<file path="src/rtl/return_addr_stack_if.sv">
// return_addr_stack_if: decode-side jump, checkpoint and flush signals for the return-address stack.
interface return_addr_stack_if #(
    parameter int WIDTH = 32,
    parameter int CKW   = 2
);
    logic             clk_en;
    logic             valid;
    logic             is_jalr;
    logic [WIDTH-1:0] pc;
    logic [4:0]       rd;
    logic [4:0]       rs1;
    logic [WIDTH-1:0] address_out;
    logic             empty;
    logic             ckpt_alloc;
    logic [CKW-1:0]   ckpt_id;
    logic             ckpt_full;
    logic             ckpt_release;
    logic             flush_valid;
    logic [CKW-1:0]   flush_id;
    modport master (
        output clk_en, valid, is_jalr, pc, rd, rs1, ckpt_alloc, ckpt_release, flush_valid, flush_id,
        input  address_out, empty, ckpt_id, ckpt_full
    );
    modport slave (
        input  clk_en, valid, is_jalr, pc, rd, rs1, ckpt_alloc, ckpt_release, flush_valid, flush_id,
        output address_out, empty, ckpt_id, ckpt_full
    );
endinterface

</file>
<file path="src/rtl/return_addr_stack.sv">
// return_addr_stack: checkpointed return-address stack with RISC-V link hints and flush recovery.
// Define RAS_TOP_RESTORE_EN to also snapshot and restore the top-of-stack entry on flush.
module return_addr_stack #(
    parameter int WIDTH = 32,
    parameter int DEPTH = 8,
    parameter int NCKPT = 4
) (
    input logic clk,
    input logic rst,
    return_addr_stack_if.slave bus
);
    localparam int DW  = $clog2(DEPTH);
    localparam int CKW = $clog2(NCKPT);

    logic [WIDTH-1:0] stack_q [DEPTH];
    logic [WIDTH-1:0] stack_d [DEPTH];
    logic [DW-1:0]    tos_q, tos_d;
    logic [DW:0]      count_q, count_d;
    logic [CKW-1:0]   head_q, head_d, tail_q, tail_d;
    logic [CKW:0]     occ_q, occ_d;
    logic [DW-1:0]    slot_tos_q [NCKPT];
    logic [DW-1:0]    slot_tos_d [NCKPT];
    logic [DW:0]      slot_cnt_q [NCKPT];
    logic [DW:0]      slot_cnt_d [NCKPT];
`ifdef RAS_TOP_RESTORE_EN
    logic [WIDTH-1:0] slot_top_q [NCKPT];
    logic [WIDTH-1:0] slot_top_d [NCKPT];
`endif

    logic             link_rd, link_rs1, op_en, do_push, do_pop, do_pp, rel, alloc_ok;
    logic [WIDTH-1:0] ret;
    logic [DW-1:0]    op_tos;
    logic [DW:0]      op_cnt;
    logic [CKW-1:0]   fdiff;

    assign bus.address_out = stack_q[tos_q];
    assign bus.empty       = count_q == '0;
    assign bus.ckpt_id     = tail_q;
    assign bus.ckpt_full   = occ_q == (CKW+1)'(NCKPT);

    always_comb begin
        link_rd  = bus.rd == 5'd1 || bus.rd == 5'd5;
        link_rs1 = bus.rs1 == 5'd1 || bus.rs1 == 5'd5;
        op_en    = bus.valid && !bus.flush_valid;
        do_push  = op_en && link_rd && (!bus.is_jalr || !link_rs1 || bus.rd == bus.rs1);
        do_pop   = op_en && bus.is_jalr && !link_rd && link_rs1;
        do_pp    = op_en && bus.is_jalr && link_rd && link_rs1 && bus.rd != bus.rs1;
        ret      = bus.pc + WIDTH'(4);
        rel      = bus.ckpt_release && occ_q != '0;
        // A release in the same cycle frees the head slot, so a full ring can still accept the alloc.
        alloc_ok = bus.ckpt_alloc && !bus.flush_valid && (!bus.ckpt_full || rel);
        op_tos   = do_push ? tos_q + DW'(1) :
                   (do_pop && count_q != '0) ? tos_q - DW'(1) : tos_q;
        op_cnt   = do_push ? (count_q == (DW+1)'(DEPTH) ? count_q : count_q + (DW+1)'(1)) :
                   (do_pop && count_q != '0) ? count_q - (DW+1)'(1) :
                   (do_pp && count_q == '0) ? (DW+1)'(1) : count_q;
        stack_d    = stack_q;
        slot_tos_d = slot_tos_q;
        slot_cnt_d = slot_cnt_q;
`ifdef RAS_TOP_RESTORE_EN
        slot_top_d = slot_top_q;
`endif
        if (do_push || do_pp) stack_d[op_tos] = ret;
        tos_d  = op_tos;
        count_d = op_cnt;
        head_d = head_q + CKW'(rel);
        fdiff  = bus.flush_id - head_q;
        if (bus.flush_valid) begin
            tos_d   = slot_tos_q[bus.flush_id];
            count_d = slot_cnt_q[bus.flush_id];
`ifdef RAS_TOP_RESTORE_EN
            stack_d[slot_tos_q[bus.flush_id]] = slot_top_q[bus.flush_id];
`endif
            tail_d = bus.flush_id + CKW'(1);
            occ_d  = {1'b0, fdiff} + (CKW+1)'(1) - (CKW+1)'(rel);
        end else begin
            tail_d = tail_q + CKW'(alloc_ok);
            occ_d  = occ_q + (CKW+1)'(alloc_ok) - (CKW+1)'(rel);
        end
        if (alloc_ok) begin
            slot_tos_d[tail_q] = op_tos;
            slot_cnt_d[tail_q] = op_cnt;
`ifdef RAS_TOP_RESTORE_EN
            slot_top_d[tail_q] = stack_d[op_tos];
`endif
        end
    end

    always_ff @(posedge clk or posedge rst) begin
        if (rst) begin
            for (int i = 0; i < DEPTH; i++) stack_q[i] <= '0;
            for (int i = 0; i < NCKPT; i++) begin
                slot_tos_q[i] <= '0;
                slot_cnt_q[i] <= '0;
`ifdef RAS_TOP_RESTORE_EN
                slot_top_q[i] <= '0;
`endif
            end
            tos_q   <= '0;
            count_q <= '0;
            head_q  <= '0;
            tail_q  <= '0;
            occ_q   <= '0;
        end else if (bus.clk_en) begin
            stack_q    <= stack_d;
            slot_tos_q <= slot_tos_d;
            slot_cnt_q <= slot_cnt_d;
`ifdef RAS_TOP_RESTORE_EN
            slot_top_q <= slot_top_d;
`endif
            tos_q   <= tos_d;
            count_q <= count_d;
            head_q  <= head_d;
            tail_q  <= tail_d;
            occ_q   <= occ_d;
        end
    end
endmodule

</file>
<file path="src/flat_wrapper.sv">
// flat-port wrapper written by rule: the top's interface ports become plain ports
module return_addr_stack_flat 
#(
    parameter int WIDTH = 32,
    parameter int DEPTH = 8,
    parameter int NCKPT = 4
)
  (clk, rst, bus_clk_en, bus_valid, bus_is_jalr, bus_pc, bus_rd, bus_rs1, bus_ckpt_alloc, bus_ckpt_release, bus_flush_valid, bus_flush_id, bus_address_out, bus_empty, bus_ckpt_id, bus_ckpt_full);
  return_addr_stack_if #(.WIDTH(WIDTH), .CKW(2)) bus_i ();
  input logic clk;
  input logic rst;
  input wire logic [$bits(bus_i.clk_en)-1:0] bus_clk_en;
  input wire logic [$bits(bus_i.valid)-1:0] bus_valid;
  input wire logic [$bits(bus_i.is_jalr)-1:0] bus_is_jalr;
  input wire logic [$bits(bus_i.pc)-1:0] bus_pc;
  input wire logic [$bits(bus_i.rd)-1:0] bus_rd;
  input wire logic [$bits(bus_i.rs1)-1:0] bus_rs1;
  input wire logic [$bits(bus_i.ckpt_alloc)-1:0] bus_ckpt_alloc;
  input wire logic [$bits(bus_i.ckpt_release)-1:0] bus_ckpt_release;
  input wire logic [$bits(bus_i.flush_valid)-1:0] bus_flush_valid;
  input wire logic [$bits(bus_i.flush_id)-1:0] bus_flush_id;
  output wire logic [$bits(bus_i.address_out)-1:0] bus_address_out;
  output wire logic [$bits(bus_i.empty)-1:0] bus_empty;
  output wire logic [$bits(bus_i.ckpt_id)-1:0] bus_ckpt_id;
  output wire logic [$bits(bus_i.ckpt_full)-1:0] bus_ckpt_full;
  assign bus_i.clk_en = bus_clk_en;
  assign bus_i.valid = bus_valid;
  assign bus_i.is_jalr = bus_is_jalr;
  assign bus_i.pc = bus_pc;
  assign bus_i.rd = bus_rd;
  assign bus_i.rs1 = bus_rs1;
  assign bus_i.ckpt_alloc = bus_ckpt_alloc;
  assign bus_i.ckpt_release = bus_ckpt_release;
  assign bus_i.flush_valid = bus_flush_valid;
  assign bus_i.flush_id = bus_flush_id;
  assign bus_address_out = bus_i.address_out;
  assign bus_empty = bus_i.empty;
  assign bus_ckpt_id = bus_i.ckpt_id;
  assign bus_ckpt_full = bus_i.ckpt_full;
  return_addr_stack #(.WIDTH(WIDTH), .DEPTH(DEPTH), .NCKPT(NCKPT)) u_core (.clk(clk), .rst(rst), .bus(bus_i));
endmodule
</file>
<file path="config.mk">
export PLATFORM = ihp-sg13g2
export DESIGN_NAME = return_addr_stack_flat
export DESIGN_NICKNAME = d
export VERILOG_FILES = /design/src/rtl/return_addr_stack_if.sv /design/src/rtl/return_addr_stack.sv /design/src/flat_wrapper.sv
export SDC_FILE = /design/constraint.sdc
export NUM_CORES = 1
export LEC_CHECK = 0
export ABC_CLOCK_PERIOD_IN_PS = 6480
export BUFFER_PORTS_ARGS = -buffer_cell sg13g2_buf_4
export CORE_MARGIN = 20
export CORE_UTILIZATION = 42
export DETAILED_ROUTE_END_ITERATION = 10
export HOLD_SLACK_MARGIN = 0.08
export PLACE_DENSITY = 0.71
export SYNTH_ARGS = -nofsm -noshare
export SYNTH_HDL_FRONTEND = slang
export SYNTH_SLANG_ARGS = --single-unit
</file>
<file path="constraint.sdc">
create_clock -name clk -period 6.48 [get_ports clk]
set_input_delay 1.62 -clock clk [delete_from_list [all_inputs] [get_ports clk]]
set_output_delay 1.62 -clock clk [all_outputs]
set_load 0.02 [all_outputs]
</file>
==> flow_summary.ini, run 1 <==
[layout]
nets = 1340
diodes = 0
syn_to_final_growth_pct = 10.4
multi_input_area_sq_mm = 0.0109
seq_area_sq_mm = 0.0146
drive_gt1_frac = 0.116
num-fill-cells = 3413

[die]
die_w_um = 295
fp.dieH_um = 295
core_region_area_sq_mm = 0.0635
initial_core_util = 0.430
ios = 88
die-area_sq_mm = 0.0870
n_tap_cell = 0
rows = 66

[pwr]
p_leak_nw = 2310
peakVddDrop_mv = 3.38
total_power_mw = 5.56
powerDensity_mw_per_mm2 = 185

[worst_hold_path]
hp-start = u_core.stack_q[188]
min_delay_path_depth = 2
holdPathEnd = u_core.stack_q[188]
hold_class = reg -> reg

[cts]
clk_pin_slew_worst_paths_ns = 0.03
cts_resized = 0
cts-hold-fix-buffers = 0
cts_tree = built
h-tree-depth = 3
root_buffer = buf_8
clock_sinks = 298
cts_max_path_buffers = 3
insertion_delay_ns = 0.31
numCtsBuffers = 47
post-cts-setup-buffers = 0

[timing]
holdWs_ns = 0.287
worstMarginPinSlew_ns = 0.514
fin_crit_sh = 0.596
clock.fmax_mhz = 259
relSlewSlack = 0.795
drv_fanout = 0
setup_viol_count_final = 0
rsz0062_at_grt = no
fin_crit_ns = 3.86
finalHoldViolations = 0
tns_ns = 0
worst_clock_skew_ns = 0.0159
maxSlewViolCount = 0

[place]
dp_hpwl_um = 36300
routabilityCongestion = 0.496
port_buffers = 87

[setup_path]
reg2reg_to = u_core.stack_q[44]
arrival_ns = 2.24
crit_chain = buf_1 -> buf_1 -> buf_1 -> mux4_1 -> mux2_1 -> buf_4
required_ns = 4.86
slowest_stage = buf_1
worst_path_most_repeated_cell = buf_1
worst-path-max-fanout = 7
cp-end-kind = primary output
crit_path_start_kind = flop
cp_slowest_stage_delay_ns = 0.37
path_class = reg -> out
r2r_cells = 13
r2r-start = u_core.tos_q[0]
r2r_slack_ns = 3.42

[synth]
syn_nets = 1178
synth_cell_types = 35
synth-seq-cells = 298
synthCells = 1126
ys_seq_area_frac = 0.535
synth_top_flop_cell = dfrbpq_1
synth_area_sq_mm = 0.0273
ys_warn_count = 1
synth_area_per_cell_sq_um = 24.2

[route]
dr.pass1.iters = 4
remaining_drc_errors = 0
routedWlPerCell_um = 37.9
wl_um = 48900
num_vias = 9310
ant_nets = 0
drt-initial-drc-count = 321
vias_per_cell = 7.22

[grt]
grt_max_degree = 9
antenna_found_initial = 0
grt_pass1_wl_um = 74800
grt.overflow.total = 0
track_usage = 0.0736
grt_pass1_vias = 10300

[run]
max_cap_violations = 0

[outcome]
outcome = finished clean
## layer usage
metal | global-route usage | wire length, um | up-vias
Metal5 | 0 | 12 | -
Metal4 | 0 | 690 | 2
Metal3 | 0.125 | 22800 | 112
Metal2 | 0.174 | 25300 | 4485
Metal1 | - | - | 4711
## worst max-delay path, delay by kind of cell (launching register included)
family   cells  cell delay [ns]
mux          2             0.48
buf+inv      4             1.12
flops        1             0.33
## cells in the final DEF, fill, tap and decap left out, types with 6 or more instances in the layout
cell | synthesis | layout
buf_1 | 57 | 121
buf_16 | 8 | 41
and2_1 | 23 | 23
a21oi_1 | 15 | 15
a21o_1 | 7 | 7
inv_1 | 69 | 68
nand3_1 | 24 | 24
mux2_1 | 268 | 268
xor2_1 | 12 | 12
buf_4 | 5 | 87
o21ai_1 | 25 | 25
nand2_1 | 31 | 31
dfrbpq_1 | 298 | 298
nand3b_1 | 6 | 6
nand2_2 | 6 | 6
and4_1 | 6 | 6
mux4_1 | 71 | 71
a22oi_1 | 60 | 60
buf_8 | 20 | 9
xnor2_1 | 32 | 32
nor2_1 | 26 | 26
nand4_1 | 15 | 15
nor3_1 | 10 | 10
## report_power, final
group | internal, mW | total [mW] | switching (mW)
registers | 2.77 | 2.87 | 0.0999
clock network | 1.02 | 1.56 | 0.536
logic | 0.686 | 1.14 | 0.453
total | 4.47 | 5.56 | 1.09
## synth_stat cells (all sizes together), types with 7 or more instances
| cell | instances | area, sq um |
|---|---|---|
| o21ai | 25 | 227 |
| mux2 | 268 | 4860 |
| nor2 | 29 | 221 |
| nand4 | 15 | 163 |
| a21oi | 15 | 136 |
| dfrbpq | 298 | 14600 |
| xnor2 | 32 | 464 |
| a22oi | 60 | 651 |
| a21o | 7 | 88.9 |
| and2 | 23 | 209 |
| mux4 | 71 | 2710 |
| xor2 | 12 | 174 |
| inv | 70 | 383 |
| nand3 | 24 | 218 |
| nor3 | 11 | 107 |
| nand2 | 37 | 290 |
| buf | 95 | 1370 |
## cell families after synthesis
kind of cell	count (synthesis)	synth area share
mux	339	0.277
flops	298	0.535
simple gates	169	0.0577
buf+inv	165	0.0641
compound gates	111	0.0425
xor+xnor	44	0.0234
## layout make-up
class | instances | area share
flip-flops and latches | 298 | 0.484
multi-input cells | 663 | 0.363
repair buffers | 208 | 0.0710
clock buffers | 50 | 0.0687
inverters | 70 | 0.0128
## registers in the layout (all words and copies together) (netlist names)
register,cells
u_core.bus.ckpt_id,2
u_core.count_q,4
u_core.head_q,2
u_core.occ_q,3
u_core.slot_cnt_q,16
u_core.slot_tos_q,12
u_core.stack_q,256
u_core.tos_q,3
## metrics by stage
step	instances	area [sq um]	setup slack [ns]	util
detailed placement	1239	28100	2.41	0.442
floorplan	1126	27300	2.11	-
finish	1289	30100	2.62	0.475
global placement	1239	28100	2.50	0.442
global route	1289	30100	2.47	0.475
CTS	1289	30100	2.58	0.475
## how the worst max path moves through the flow
| stage | start | slack (ns) | endpoint | depth (start not counted) |
|---|---|---|---|---|
| after floorplan | rst | 2.11 | u_core.bus.ckpt_id[0] | 1 |
| after global placement | bus_rs1[3] | 2.50 | u_core.stack_q[48] | 12 |
| after detailed placement | bus_rs1[3] | 2.41 | u_core.stack_q[47] | 12 |
| after CTS | u_core.tos_q[0] | 2.58 | bus_address_out[6] | 6 |
| after global routing | u_core.tos_q[0] | 2.47 | bus_address_out[27] | 6 |
| final | u_core.tos_q[0] | 2.62 | bus_address_out[6] | 6 |
Power figures use the tool's default switching activity.
==> run 2, diff against run 1 <==
--- a/config.mk
+++ b/config.mk
@@ -5,7 +5,7 @@
 export SDC_FILE = /design/constraint.sdc
 export NUM_CORES = 1
 export LEC_CHECK = 0
-export ABC_CLOCK_PERIOD_IN_PS = 6480
+export ABC_CLOCK_PERIOD_IN_PS = 3300
 export BUFFER_PORTS_ARGS = -buffer_cell sg13g2_buf_4
 export CORE_MARGIN = 20
 export CORE_UTILIZATION = 42
==> constraint.sdc (replaced) <==
create_clock -name clk -period 3.3 [get_ports clk]
set_input_delay 0.825 -clock clk [delete_from_list [all_inputs] [get_ports clk]]
set_output_delay 0.825 -clock clk [all_outputs]
set_load 0.02 [all_outputs]
==> run 2 against run 1 <==
  * Clock-buffer cell count is the same
  * Non-clock buffer count grew 10
  * Critical path type unchanged
  * Power grew 96%
  * Clock power grew 95%
==> flow_summary.ini, run 2 (synthesized netlist as in run 1, its figures left out) <==
[layout]
mostFrequentLayoutCell = dfrbpq_1
seq_area_sq_mm = 0.0146
reg.largest.list = u_core.stack_q (256), u_core.slot_cnt_q (16), u_core.slot_tos_q (12)
top_register = u_core.stack_q
diodes = 0
largest_reg_flops = 256
final_cell_mix = 298 x dfrbpq_1, 268 x mux2_1, 116 x buf_1
multi_input_area_sq_mm = 0.0109
num-fill-cells = 3322
drive_gt1_frac = 0.127
syn_to_final_growth_pct = 10.9
nets = 1350

[timing]
relSlewSlack = 0.793
worstMarginPinSlew_ns = 0.519
worst_clock_skew_ns = 0.00744
fin_ws_ns = 0.667
fin_crit_sh = 0.798
drv_fanout = 0
fin_crit_ns = 2.63
finalHoldViolations = 0
tns_ns = 0
maxSlewViolCount = 0
rsz0062_at_grt = no
setup_viol_count_final = 0
clock.fmax_mhz = 380

[die]
rows = 66
n_tap_cell = 0
die_w_um = 295
ios = 88
die-area_sq_mm = 0.0870
core_region_area_sq_mm = 0.0635
fp.dieH_um = 295
initial_core_util = 0.430

[place]
routabilityCongestion = 0.495
port_buffers = 87
dp_hpwl_um = 36700
dp_slack_ns = 0.421

[cts]
insertion_delay_ns = 0.31
clk_pin_slew_worst_paths_ns = 0.02
cts_tree = built
cts_resized = 0
numCtsBuffers = 47
cts_max_path_buffers = 3
h-tree-depth = 3
post-cts-setup-buffers = 0
clock_sinks = 298
root_buffer = buf_8
cts-hold-fix-buffers = 0

[pwr]
p_leak_nw = 2320
peakVddDrop_mv = 6.66
powerDensity_mw_per_mm2 = 361

[route]
dr_wl_metal4_um = 1020
routedWlPerCell_um = 37.8
ant_nets = 0
num_vias = 9345
drt-metal2-wl_um = 25700
dr.pass1.iters = 5
drt-initial-drc-count = 502
remaining_drc_errors = 0
wl_um = 49100
vias_per_cell = 7.19
wl_metal3_um = 22400

[setup_path]
cp_slowest_stage_delay_ns = 0.35
arrival_ns = 1.81
cp-end-kind = primary output
path_delay_family = buffers and inverters
worst-path-buf-inv = 3
required_ns = 2.47
crit_chain = buf_2 -> buf_1 -> mux4_1 -> mux2_1 -> buf_4
worst-path-max-fanout = 8
slowest_stage = buf_1
path_class = reg -> out
crit_path_start_kind = flop

[grt]
grt_use_metal4 = 0.00188
grt.overflow.total = 0
grt_max_degree = 9
grt-busiest-layer = Metal2
metal2_usage = 0.177
grt_pass1_wl_um = 74900
track_usage = 0.0737
grt_pass1_vias = 10200
antenna_found_initial = 0
grtUsagemetal3 = 0.122

[outcome]
outcome = finished clean

[worst_hold_path]
hold_class = reg -> reg

[run]
max_cap_violations = 0
run 2: changes by cell type in the layout (fill, tap and decap cells not counted):
cell,before,now
buf_1,121,116
inv_4,0,1
inv_2,2,1
buf_2,0,14
buf_8,9,10
run 2: worst reg2reg max path: cells and delay by family (launching register included):
| family | cells | stage delay (ns) |
|---|---|---|
| AOI/OAI and AO/OA | 1 | 0.26 |
| muxes | 1 | 0.22 |
| and+or+nand+nor | 3 | 0.82 |
| buffers and inverters | 2 | 0.37 |
| xor gates and xnor gates | 1 | 0.16 |
| DFF | 1 | 0.24 |
run 2: power breakdown:
| part | switching, mW | internal [mW] |
|---|---|---|
| Sequential | 0.184 | 5.44 |
| Combinational | 0.910 | 1.35 |
| Clock | 1.04 | 2.00 |
| Total | 2.14 | 8.79 |
run 2: routing by layer:
metal	up-vias	part of all wire
Metal5	-	0
Metal3	159	0.46
Metal1	4732	-
Metal4	0	0.021
Metal2	4454	0.52
run 2: area by class of cell:
| class | count | share of cell area |
|---|---|---|
| clock buffers | 50 | 0.0685 |
| flip-flops and latches | 298 | 0.482 |
| repair buffers | 218 | 0.0745 |
| inverters | 70 | 0.0128 |
| multi-input cells | 663 | 0.362 |
run 2: final timing paths:
check	slack [ns]	endpoint	cells past startpoint	from
setup reg to reg	1.11	u_core.stack_q[196]	8	u_core.count_q[0]
max in group asynchronous	1.66	u_core.stack_q[236]	6	rst
hold / removal	0.29	u_core.stack_q[157]	2	u_core.stack_q[157]
min in group asynchronous	0.75	u_core.stack_q[141]	2	rst
hold reg to reg	0.29	u_core.stack_q[157]	2	u_core.stack_q[157]
setup / recovery	0.67	bus_address_out[5]	5	u_core.tos_q[0]
run 2: metrics by stage:
stage	std cells	cell area (sq um)	utilization	hold WS, ns	total power, mW
2_1_floorplan	1126	27300	-	0.263	7.47
3_3_place_gp	1249	28200	0.444	0.272	7.89
3_5_place_dp	1249	28200	0.444	0.277	7.92
4_1_cts	1299	30300	0.477	0.284	11.0
5_1_grt	1299	30300	0.477	0.302	11.2
6_report	1299	30300	0.477	0.287	10.9
==> run 3, diff against run 2 <==
--- a/config.mk
+++ b/config.mk
@@ -5,13 +5,14 @@
 export SDC_FILE = /design/constraint.sdc
 export NUM_CORES = 1
 export LEC_CHECK = 0
-export ABC_CLOCK_PERIOD_IN_PS = 3300
+export ABC_AREA = 1
+export ABC_CLOCK_PERIOD_IN_PS = 2400
 export BUFFER_PORTS_ARGS = -buffer_cell sg13g2_buf_4
 export CORE_MARGIN = 20
 export CORE_UTILIZATION = 42
 export DETAILED_ROUTE_END_ITERATION = 10
 export HOLD_SLACK_MARGIN = 0.08
-export PLACE_DENSITY = 0.71
+export PLACE_DENSITY = 0.72
 export SYNTH_ARGS = -nofsm -noshare
 export SYNTH_HDL_FRONTEND = slang
 export SYNTH_SLANG_ARGS = --single-unit
==> constraint.sdc (replaced) <==
create_clock -name clk -period 2.4 [get_ports clk]
set_input_delay 0.6 -clock clk [delete_from_list [all_inputs] [get_ports clk]]
set_output_delay 0.6 -clock clk [all_outputs]
set_load 0.02 [all_outputs]
==> run 3 against run 2 <==
  * The run now ends with negative setup slack unresolved
  * Critical path depth up 12
  * Combinational power up 2%
  * Clock power up 38%
  * Register-to-register slack worse by 0.77 ns
  * Cell count up 55%
  * Worst setup slack worse by 0.72 ns
  * Via count up 36%
  * Core utilization up 3.4 points
  * Largest power group unchanged
==> flow_summary.ini, run 3 <==
[layout]
nets = 2062
largest_reg_flops = 256
top_register = u_core.stack_q
post-route-cell-area_sq_mm = 0.0322
syn_to_final_growth_pct = 19.8
drive_gt1_frac = 0.125
final_cell_mix = 298 x dfrbpq_1, 274 x a21oi_1, 220 x nor2_1
final_core_util = 0.511
mostFrequentLayoutCell = dfrbpq_1
diodes = 0
reg.largest.list = u_core.stack_q (256), u_core.slot_cnt_q (16), u_core.slot_tos_q (12)

[synth]
yosysMostFrequentCell = dfrbpq_1
ys_seq_area_frac = 0.543
synth-seq-cells = 298
synth_top_area_frac = 0.543
synth_area_leader_cell = dfrbpq_1
synth_area_per_cell_sq_um = 15.7
synth_area_sq_mm = 0.0269
ys_warn_count = 1
synth_cell_types = 25
yosys-top-cells-count = 298 x dfrbpq_1, 275 x a21oi_1, 221 x nor2_1
netlist_top_cells_area = dfrbpq_1 54%, a21oi_1 9.3%, o21ai_1 6.9%
synthCells = 1706
syn_nets = 1758
synth_top_flop_cell = dfrbpq_1

[die]
rows = 66
n_tap_cell = 0
die_w_um = 293
ios = 88
core_region_area_sq_mm = 0.0630
die-area_sq_mm = 0.0858
fp.dieH_um = 293
initial_core_util = 0.427

[route]
remaining_drc_errors = 0
wl_um = 54400
drt-initial-drc-count = 641
routedWlPerCell_um = 27.0
vias_per_cell = 6.33
num_vias = 12700
dr.pass1.iters = 4
ant_nets = 0

[setup_path]
path_class = in -> reg
required_ns = 2.59
crit_path_start_kind = input pin
arrival_ns = 2.64
worst-path-max-fanout = 8
cp-end-kind = flop

[grt]
grt_pass1_wl_um = 85400
grt_pass1_vias = 12800
track_usage = 0.0826
grt.overflow.total = 0
grt_max_degree = 9
antenna_found_initial = 0

[pwr]
total_power_mw = 14.1
peakVddDrop_mv = 9.95
powerDensity_mw_per_mm2 = 437
p_leak_nw = 2140

[run]
max_cap_violations = 0

[cts]
insertion_delay_ns = 0.31
clk_pin_slew_worst_paths_ns = 0.03
root_buffer = buf_8
cts_tree = built
cts-hold-fix-buffers = 0
numCtsBuffers = 47
clock_sinks = 298
cts_max_path_buffers = 3
h-tree-depth = 3

[timing]
finalHoldViolations = 0
relSlewSlack = 0.809
drv_fanout = 0
setup_viol_count_final = 24
fin_crit_sh = 1.02
worstMarginPinSlew_ns = 0.480
fin_crit_ns = 2.45
rsz0062_at_grt = yes
clock.fmax_mhz = 408
worst_clock_skew_ns = 0.0103
fin_ws_ns = -0.0520
tns_ns = -0.677
maxSlewViolCount = 0

[place]
dp_hpwl_um = 41100
routabilityCongestion = 0.493
port_buffers = 87
place_area_sq_mm = 0.0299

[outcome]
violations = negative setup slack
outcome = complete, but fails checks

[worst_hold_path]
hold_class = reg -> reg
==> run 3: what timing repair did <==
action | CTS | global route
endpoints found under the setup margin | 48 | 87
pin swaps | 3 | 5
setup buffers | 5 | 3
gates resized for setup | 5 | 12
==> run 3: per-stage QoR <==
| step | hold slack [ns] | cells | setup WS (ns) |
|---|---|---|---|
| finish | 0.287 | 2011 | -0.0520 |
| global route | 0.299 | 2011 | -0.282 |
| CTS | 0.288 | 2009 | -0.0188 |
| detailed placement | 0.280 | 1954 | -0.546 |
| global placement | 0.278 | 1954 | -0.409 |
| floorplan | 0.266 | 1706 | -0.357 |
==> run 3: power breakdown <==
part	switching [mW]	internal [mW]	total, mW
combinational	1.37	0.932	2.30
sequential	0.208	7.38	7.58
clock	1.44	2.75	4.19
total	3.02	11.1	14.1
==> run 3: worst max-delay path, stage by stage <==
cell     delay, ns
buf_8         0.06
nand2_2       0.08
nor3_2        0.10
nand4_1       0.18
nor3_2        0.15
nand4_1       0.14
buf_4         0.11
nor3_2        0.18
nand4_1       0.15
buf_4         0.12
nor3_2        0.08
nand4_1       0.15
nor3_2        0.13
buf_1         0.10
xnor2_1       0.12
buf_8         0.12
a21oi_1       0.06
==> run 3: final cells by class <==
class	count	area [sq um]
clock buffers	50	2070
repair buffers	372	4070
inverters	173	949
fillers	3511	30800
multi-input cells	1118	10500
flip-flops and latches	298	14600
==> run 3: path summary, 6_finish.rpt <==
check / startpoint / slack (ns) / cells after the start / end
setup / recovery: bus_pc[3] / -0.05 / 17 / u_core.stack_q[125]
hold / removal: u_core.stack_q[180] / 0.29 / 2 / u_core.stack_q[180]
setup reg to reg: u_core.count_q[0] / 0.34 / 17 / u_core.stack_q[134]
hold reg to reg: u_core.stack_q[180] / 0.29 / 2 / u_core.stack_q[180]
max in group asynchronous: rst / 1.16 / 5 / u_core.stack_q[40]
min in group asynchronous: rst / 0.61 / 3 / u_core.stack_q[160]
==> run 3: per-layer routing <==
layer / GRT usage / vias up / routed length (um)
Metal1: - / 6491 / -
Metal2: 0.201 / 5919 / 27600
Metal4: 0.000553 / 0 / 1770
Metal3: 0.135 / 316 / 24900
Metal5: 0 / - / 0
==> run 3: logic make-up after synthesis <==
logic type	synth area share
AO/OA/AOI/OAI	0.179
XOR/XNOR	0.0178
buffers and inverters	0.0674
flip-flops	0.543
multiplexers	0.0520
AND/OR/NAND/NOR	0.140
